**src/rtl/regfile_writeback_pkg.sv**
```systemverilog
// Shared definitions for the register-file write-back slice: widths,
// register reset value and the debug write FSM encoding.
package regfile_writeback_pkg;

  localparam int REG_ADDR_W = 5;
  localparam int DATA_W     = 32;

  localparam logic [DATA_W-1:0] REG_RESET_VAL = '0;

  typedef enum logic [1:0] {
    IDLE      = 2'd0,
    ACK       = 2'd1,
    WAIT_DROP = 2'd2
  } dbg_state_t;

endpackage

```
**src/rtl/regfile_writeback_array.sv**
```systemverilog
// 32 x DATA_W register storage: one synchronous write port, two
// asynchronous read ports, asynchronous clear of every entry.
module regfile_writeback_array #(
  parameter int DATA_W = regfile_writeback_pkg::DATA_W,
  parameter int NREGS  = 32
) (
  input  logic                                   CLK,
  input  logic                                   RESET,
  input  logic                                   we,
  input  logic [regfile_writeback_pkg::REG_ADDR_W-1:0] waddr,
  input  logic [DATA_W-1:0]                      wdata,
  input  logic [regfile_writeback_pkg::REG_ADDR_W-1:0] raddr1,
  input  logic [regfile_writeback_pkg::REG_ADDR_W-1:0] raddr2,
  output logic [DATA_W-1:0]                      rdata1,
  output logic [DATA_W-1:0]                      rdata2
);
  import regfile_writeback_pkg::*;

  logic [DATA_W-1:0] regs [NREGS];

  // Clear every entry on reset, otherwise perform the single write
  always_ff @(posedge CLK or posedge RESET) begin
    if (RESET) begin
      for (int i = 0; i < NREGS; i++) begin
        regs[i] <= DATA_W'(REG_RESET_VAL);
      end
    end else if (we) begin
      regs[waddr] <= wdata;
    end
  end

  assign rdata1 = regs[raddr1];
  assign rdata2 = regs[raddr2];

endmodule

```
**src/rtl/regfile_writeback.sv**
```systemverilog
// Write side of the MIPS register file: a one-entry write-back stage that
// commits to the array one edge after capture, forwarded read ports, a
// req/ack debug write port and a commit counter.
module regfile_writeback #(
  parameter int DATA_W         = regfile_writeback_pkg::DATA_W,
  parameter int NREGS          = 32,
  parameter int ZERO_HARDWIRED = 0
) (
  input  logic                                   CLK,
  input  logic                                   RESET,
  input  logic                                   wb_valid,
  input  logic                                   RegWrite,
  input  logic                                   MemtoReg,
  input  logic [regfile_writeback_pkg::REG_ADDR_W-1:0] WriteReg,
  input  logic [DATA_W-1:0]                      ALUOut,
  input  logic [DATA_W-1:0]                      MemData,
  input  logic [regfile_writeback_pkg::REG_ADDR_W-1:0] ReadReg1,
  input  logic [regfile_writeback_pkg::REG_ADDR_W-1:0] ReadReg2,
  output logic [DATA_W-1:0]                      A,
  output logic [DATA_W-1:0]                      B,
  input  logic                                   dbg_req,
  input  logic [regfile_writeback_pkg::REG_ADDR_W-1:0] dbg_addr,
  input  logic [DATA_W-1:0]                      dbg_data,
  output logic                                   dbg_ack,
  output logic [31:0]                            commit_count
);
  import regfile_writeback_pkg::*;

  dbg_state_t dbg_state, dbg_next;

  logic                  stage_valid;
  logic [REG_ADDR_W-1:0] stage_dest;
  logic [DATA_W-1:0]     stage_data;
  logic [31:0]           commit_cnt;

  logic                  zero_wb;
  logic                  zero_dbg;
  logic                  capture;
  logic                  dbg_write;
  logic                  arr_we;
  logic [REG_ADDR_W-1:0] arr_waddr;
  logic [DATA_W-1:0]     arr_wdata;
  logic [DATA_W-1:0]     rd1;
  logic [DATA_W-1:0]     rd2;

  // With a hardwired zero register, writes aimed at reg 0 are dropped
  // before they reach the stage, so they never commit or count.
  assign zero_wb  = (ZERO_HARDWIRED != 0) && (WriteReg == '0);
  assign zero_dbg = (ZERO_HARDWIRED != 0) && (dbg_addr == '0);
  assign capture  = wb_valid && RegWrite && !zero_wb;

  // Write-back stage register; a reset discards any pending result
  always_ff @(posedge CLK or posedge RESET) begin
    if (RESET) begin
      stage_valid <= 1'b0;
      stage_dest  <= '0;
      stage_data  <= '0;
    end else begin
      stage_valid <= capture;
      if (capture) begin
        stage_dest <= WriteReg;
        stage_data <= MemtoReg ? MemData : ALUOut;
      end
    end
  end

  // Count every stage commit; wraps naturally at 2^32
  always_ff @(posedge CLK or posedge RESET) begin
    if (RESET) begin
      commit_cnt <= '0;
    end else if (stage_valid) begin
      commit_cnt <= commit_cnt + 32'd1;
    end
  end

  assign commit_count = commit_cnt;

  // Debug FSM state register
  always_ff @(posedge CLK or posedge RESET) begin
    if (RESET) begin
      dbg_state <= IDLE;
    end else begin
      dbg_state <= dbg_next;
    end
  end

  // Debug FSM: writes only while the stage is empty, so it never collides with a commit
  always_comb begin
    dbg_next  = dbg_state;
    dbg_write = 1'b0;
    dbg_ack   = 1'b0;
    case (dbg_state)
      IDLE: begin
        if (dbg_req && !stage_valid) begin
          dbg_write = 1'b1;
          dbg_next  = ACK;
        end
      end
      ACK: begin
        dbg_ack  = 1'b1;
        dbg_next = WAIT_DROP;
      end
      WAIT_DROP: begin
        if (!dbg_req) begin
          dbg_next = IDLE;
        end
      end
      default: dbg_next = IDLE;
    endcase
  end

  // Single array write port shared by stage commit and debug write
  always_comb begin
    arr_we    = 1'b0;
    arr_waddr = stage_dest;
    arr_wdata = stage_data;
    if (stage_valid) begin
      arr_we = 1'b1;
    end else if (dbg_write && !zero_dbg) begin
      arr_we    = 1'b1;
      arr_waddr = dbg_addr;
      arr_wdata = dbg_data;
    end
  end

  regfile_writeback_array #(
    .DATA_W (DATA_W),
    .NREGS  (NREGS)
  ) u_array (
    .CLK    (CLK),
    .RESET  (RESET),
    .we     (arr_we),
    .waddr  (arr_waddr),
    .wdata  (arr_wdata),
    .raddr1 (ReadReg1),
    .raddr2 (ReadReg2),
    .rdata1 (rd1),
    .rdata2 (rd2)
  );

  // Read ports forward the pending stage result ahead of the array
  always_comb begin
    A = rd1;
    B = rd2;
    if (stage_valid && stage_dest == ReadReg1) A = stage_data;
    if (stage_valid && stage_dest == ReadReg2) B = stage_data;
    if ((ZERO_HARDWIRED != 0) && ReadReg1 == '0) A = '0;
    if ((ZERO_HARDWIRED != 0) && ReadReg2 == '0) B = '0;
  end

endmodule

```
**config.mk**
```make
export PLATFORM = ihp-sg13g2
export DESIGN_NAME = regfile_writeback
export DESIGN_NICKNAME = d
export VERILOG_FILES = /design/src/rtl/regfile_writeback_pkg.sv /design/src/rtl/regfile_writeback_array.sv /design/src/rtl/regfile_writeback.sv
export SDC_FILE = /design/constraint.sdc
export NUM_CORES = 2
export LEC_CHECK = 0
export ABC_AREA = 1
export BUFFER_PORTS_ARGS = -buffer_cell sg13g2_buf_2
export CORE_ASPECT_RATIO = 0.7
export CORE_MARGIN = 20
export CORE_UTILIZATION = 55
export DETAILED_ROUTE_END_ITERATION = 12
export HOLD_SLACK_MARGIN = 0.08
export PLACE_DENSITY = 0.86
export REMOVE_ABC_BUFFERS = 1
export SLEW_MARGIN = 30
export SYNTH_ARGS = -nofsm -noshare
export SYNTH_HDL_FRONTEND = slang
export SYNTH_SLANG_ARGS = --single-unit
```
**constraint.sdc**
```tcl
create_clock -name CLK -period 34.9 [get_ports CLK]
set_clock_uncertainty 0.05 [all_clocks]
set_input_delay 3.49 -clock CLK [delete_from_list [all_inputs] [get_ports CLK]]
set_output_delay 3.49 -clock CLK [all_outputs]
set_load 0.01 [all_outputs]
```
======== Word level (Yosys, flattened, before mapping) ========
Cells that the tools add are included.
Widths: inputs -> output; s select.
word-level totals
  logic and storage cells ................. 83
  bits in registers ....................... 1096
  bits in writable memories ............... 0
  ROM bits ................................ 0
  memories kept ........................... 0
  latch bits .............................. 0
operators by class
  bitwise operators ....................... 3
  order comparisons ....................... 4
  equality and inequality tests ........... 6
  muxes and demuxes ....................... 24
  shift-type cells ........................ 0
  multiply operators ...................... 0
  reduce and logical (&&, ||, !) cells .... 8
  $add $sub $neg .......................... 1
  div/mod/pow operators ................... 0
operators by type and width
  operator               count
  $bwmux 1024            1
  $bmux 32 s5            2
  $mux 32                10
  $demux 32 s5           1
  $add 32x1->32 const B  1
  $ge 6x6->1 const B     3
  $not 5->6              3
  $eq 5x5->1             2
  $mux 5                 2
  $lt 6x1->1 const B     1
  $pmux 2 s3             1
  $logic_and 1x1->1      5
  $mux 1                 5
  $mux 2                 2
  $ne 2x2->1 const B     2
  $eq 2x1->1 const B     1
  $eq 2x2->1 const B     1
  $logic_not 2->1        1
  $reduce_and 2->1       1
  $logic_not 1->1        1

======== Logic depth before layout (Yosys ltp) ========
  word-level depth ........................ 12
  mapped depth ............................ 15
  gate-level depth less buffers ........... 11

======== Modules after synthesis ========
A second synthesis with hierarchy kept.
unflattened totals
  cell total of the unflattened synthesis .. 9435
  area, all modules ....................... 129254.8 um^2
modules (own cells, without submodules)
  module                   seq. area each (um^2)  instances  area each (um^2)  cells an instance
  regfile_writeback_array  50164.5                1          121281.8          8836
  regfile_writeback        3527.2                 1          7973.0            599

======== Worst setup path before layout ========
Ideal clock, no wire load.
  kind .................................... input -> output
  start ................................... in ReadReg1[2] in the netlist's numbering
  end ..................................... out A[13]
  arrival ................................. 4.422 ns
  buffers on the path ..................... 5
  cell stages on the path ................. 13
  path slack .............................. 26.938 ns
  cells stage by stage .................... buf_4 > inv_1 > buf_4 > buf_4 > buf_4 > buf_2 > nand2_1 > nand3_1 > nand3_1 > nand3_1 > nand3_1 > nand3_1 > nand2_1
on the way
  word-level cells in the longest chain between the ends .. 5
  elaborated cells between the ends (all ways) .. 7
  classes of those cells .................. 1 x eq/ne; 4 x mux; 1 x bitwise; 1 x reduce/logical
ends and longest elaborated chain
  element                                     line                           RTL
  start, declared                             regfile_writeback.sv:17        input logic [regfile_writeback_pkg::REG_ADDR_W-1:0] ReadReg1,
  $not 5->6 (not written as such)             regfile_writeback_array.sv:32  assign rdata1 = regs[raddr1];
  $bmux 32 s5                                 regfile_writeback_array.sv:32
  $mux 32 (not written as such) (2 in a row)  regfile_writeback_array.sv:32
  $mux 32 (*)                                 regfile_writeback.sv:145       if (stage_valid && stage_dest == ReadReg1) A = stage_data;
  end, declared                               regfile_writeback.sv:19        output logic [DATA_W-1:0] A,
Mark *: on every way between the ends. The rest lies on a longest branch, timed or not. The select of a mux whose other input is x is not followed.

======== Final worst setup path ========
  start ................................... in ReadReg1[2] in the netlist's numbering
  end ..................................... out A[3]
Same word-level chain as after synthesis.

==> results.py <==
metrics = {
    "timing": {
        "slew_headroom_pct": 74.23,
        "period_share_pct": 29.13,
        "worst_pin_slew_ns": 0.6461,
        "holdWs_ns": 0.2385,
        "fin_setup_tns_ns": 0,
        "drv_slew": 0,
        "hold_viol_final": 0,
        "rsz0062_at_grt": "false",
        "fin_crit_ns": 10.17,
        "setup_violations": 0,
        "fanout_violations": 1,
        "clock.fmax_mhz": 98.35,
    },
    "global_routing": {
        "antenna_found_initial": 0,
        "grt_overflow_total": 0,
        "first_global_vias": 67240,
        "grt_max_degree": 17,
        "grt_use_total_pct": 15.78,
        "grt_pass1_wl_um": 514300,
    },
    "synthesis": {
        "yosysTopAreaCellShare_pct": 41.66,
        "avgSynthCellArea_um2": 13.28,
        "synthTopCellsByArea": "dfrbpq_1 42%, nand2_1 16%, nand3_1 12%",
        "yosys_warnings": 1,
        "synth_cell_types": 29,
        "synth_area_um2": 128900,
        "yosysTopAreaCell": "dfrbpq_1",
        "ys.flop_type": "dfrbpq_1",
        "synth-seq-area-share_pct": 41.66,
        "ys_ff_latch": 1096,
        "syn_inst": 9707,
    },
    "worst_setup_path": {
        "required_ns": 31.36,
        "crit_type": "input port to output port",
        "path_cells": "buf_2, inv_1, buf_1, buf_1, buf_1, buf_1, buf_1, buf_1, buf_1, buf_1, buf_1, buf_1, buf_1, nand2_1, nand3_1, nand3_1, nand3_1, nand3_1, nand3_1, nand2_1, buf_2",
        "crit_top_cell": "buf_1",
        "worst_path_largest_cell_delay_ns": 0.24,
        "worstPathArrival_ns": 6.63,
        "cp_num_buf_inv": 14,
        "cp-start-kind": "input port",
        "crit_path_top_delay_cell": "buf_1",
        "cp-end-kind": "output port",
        "crit_family": "buffers and inverters",
        "cp_max_fo": 8,
    },
    "pwr": {
        "power_density_nw_per_um2": 36.59,
        "power.total_mw": 4.973,
        "ir_worst_vdd_uv": 1863,
        "cellLeakagePower_nw": 6824,
    },
    "cts": {
        "ctsResizeCount": 0,
        "clock-sinks": 1096,
        "cts_setup_buffers": 0,
        "hold_buffers": 0,
        "insertion_delay_ns": 0.43,
        "root_buffer": "buf_16",
        "numCtsBuffers": 186,
        "clk_pin_slew_ns": 0.02,
        "clockBufferDepth": 4,
        "htree_num_levels": 5,
        "cts_tree": "done",
    },
    "die": {
        "die_w_um": 618.6,
        "start_util_pct": 55.61,
        "ios": 219,
        "coreArea_um2": 231800,
        "std_cell_rows": 106,
        "dieArea_um2": 275300,
        "fp.dieH_um": 445.0,
        "num_tap_cells": 0,
    },
    "finish": {
        "final_cells": 10560,
        "layout_common_cells": "2920 x nand2_1, 1693 x nand3_1, 1296 x buf_1",
        "antenna_cells": 0,
        "finalNetCount": 10680,
        "final_common_cell": "nand2_1",
        "syn_to_final_growth_pct": 5.461,
        "fillerInstances": 12180,
        "fin_area_um2": 135900,
        "drive_gt1_share_pct": 8.719,
    },
    "outcome": {
        "violations": "fanout limit",
        "status": "finished with violations",
    },
    "hold_path": {
        "hold_class": "flop to flop",
    },
    "drt": {
        "wl_per_cell_um": 33.03,
        "route.detailed.drc": 0,
        "num_vias": 72540,
        "first_iter_violations": 6800,
        "vias_per_cell": 6.868,
        "metal3_length_um": 159500,
        "wl_metal2_um": 144800,
        "postRouteAntennaNets": 0,
        "drt_pre_antenna_iters": 7,
        "drt_wl_total_um": 348900,
        "wl_metal4_um": 39680,
    },
    "job": {
        "maxCapViolations": 0,
    },
    "place": {
        "portBuffers": 218,
        "dp_hpwl_um": 265300,
        "postPlaceCellArea_um2": 127100,
        "gp_congestion": 0.5588,
        "dp_cells": 10370,
    },
}
[synth_stat cells, types with 57 or more instances]
cell and number:
inv_1 1088, buf_16 98, nand3_1 1693, o21ai_1 1117, nand2_2 464, buf_4 57, buf_2 393, a21oi_1 178
nor2_1 165, buf_1 174, dfrbpq_1 1096, buf_8 131, nand2_1 2920
[stage by stage]
step / setup WS [ns] / util [%]
global placement: 25.03 / 54.83
global route: 24.57 / 58.64
floorplan: 12.81 / -
detailed placement: 24.93 / 54.83
finish: 24.73 / 58.64
CTS: 24.89 / 58.64
[final timing paths]
check / slack [ns] / cells past startpoint / from / end
hold / removal: 0.24 / 1 / commit_count[24]$_DFFE_PP0P_ / commit_count[24]$_DFFE_PP0P_
setup reg to reg: 31.46 / 14 / stage_valid$_DFF_PP0_ / u_array.regs[973]$_DFFE_PP0P_
min in group asynchronous: 3.49 / 2 / RESET / u_array.regs[270]$_DFFE_PP0P_
max in group asynchronous: 28.96 / 11 / RESET / u_array.regs[771]$_DFFE_PP0P_
setup / recovery: 24.73 / 21 / ReadReg1[2] / A[3]
hold reg to reg: 0.24 / 1 / commit_count[24]$_DFFE_PP0P_ / commit_count[24]$_DFFE_PP0P_
[cell type report]
type / instances / area (um^2) / share of cell area (%)
Clock buffer: 195 / 8845 / 6.508
Inverter: 1092 / 5951 / 4.379
Multi-Input combinational cell: 6666 / 56040 / 41.23
Sequential cell: 1096 / 53690 / 39.51
Timing Repair Buffer: 1514 / 11380 / 8.376
[worst reg2reg max path, stage by stage, from the launching register on]
cell,delay [ns]
dfrbpq_1,0.31
nor2b_2,0.09
nand2_2,0.11
buf_1,0.14
o21ai_1,0.12
nand2_1,0.16
nor2_1,0.31
and2_2,0.25
buf_1,0.29
buf_1,0.34
buf_1,0.36
buf_1,0.34
buf_1,0.30
nand2_2,0.08
o21ai_1,0.05
[power by group]
group | total [mW] | switching, mW | internal (mW)
clock network | 1.24 | 0.417 | 0.813
logic | 1.08 | 0.698 | 0.386
registers | 2.65 | 0.212 | 2.44
[logic make-up after synthesis]
kind of cell	share of synthesized area (%)
buffers and inverters	14.85
AO/OA/AOI/OAI	9.402
flip-flops	41.66
multiplexers	0.04224
XOR/XNOR	0.2703
AND/OR/NAND/NOR	33.77
[metal layers]
| metal | vias up | part of all wire [%] | track usage [%] |
|---|---|---|---|
| Metal1 | 33330 | - | - |
| Metal2 | 33230 | 41 | 35.27 |
| Metal3 | 5662 | 46 | 26.31 |
| Metal4 | 328 | 11 | 1.968 |
| Metal5 | - | 1.4 | 0.4890 |
[registers in the layout, summed over array words and instances (netlist names)]
| signal | cells |
|---|---|
| u_array.regs | 1024 |
| dbg_state | 2 |
| stage_dest | 5 |
| stage_valid | 1 |
| commit_count | 32 |
| stage_data | 32 |
Power figures use the tool's default switching activity.
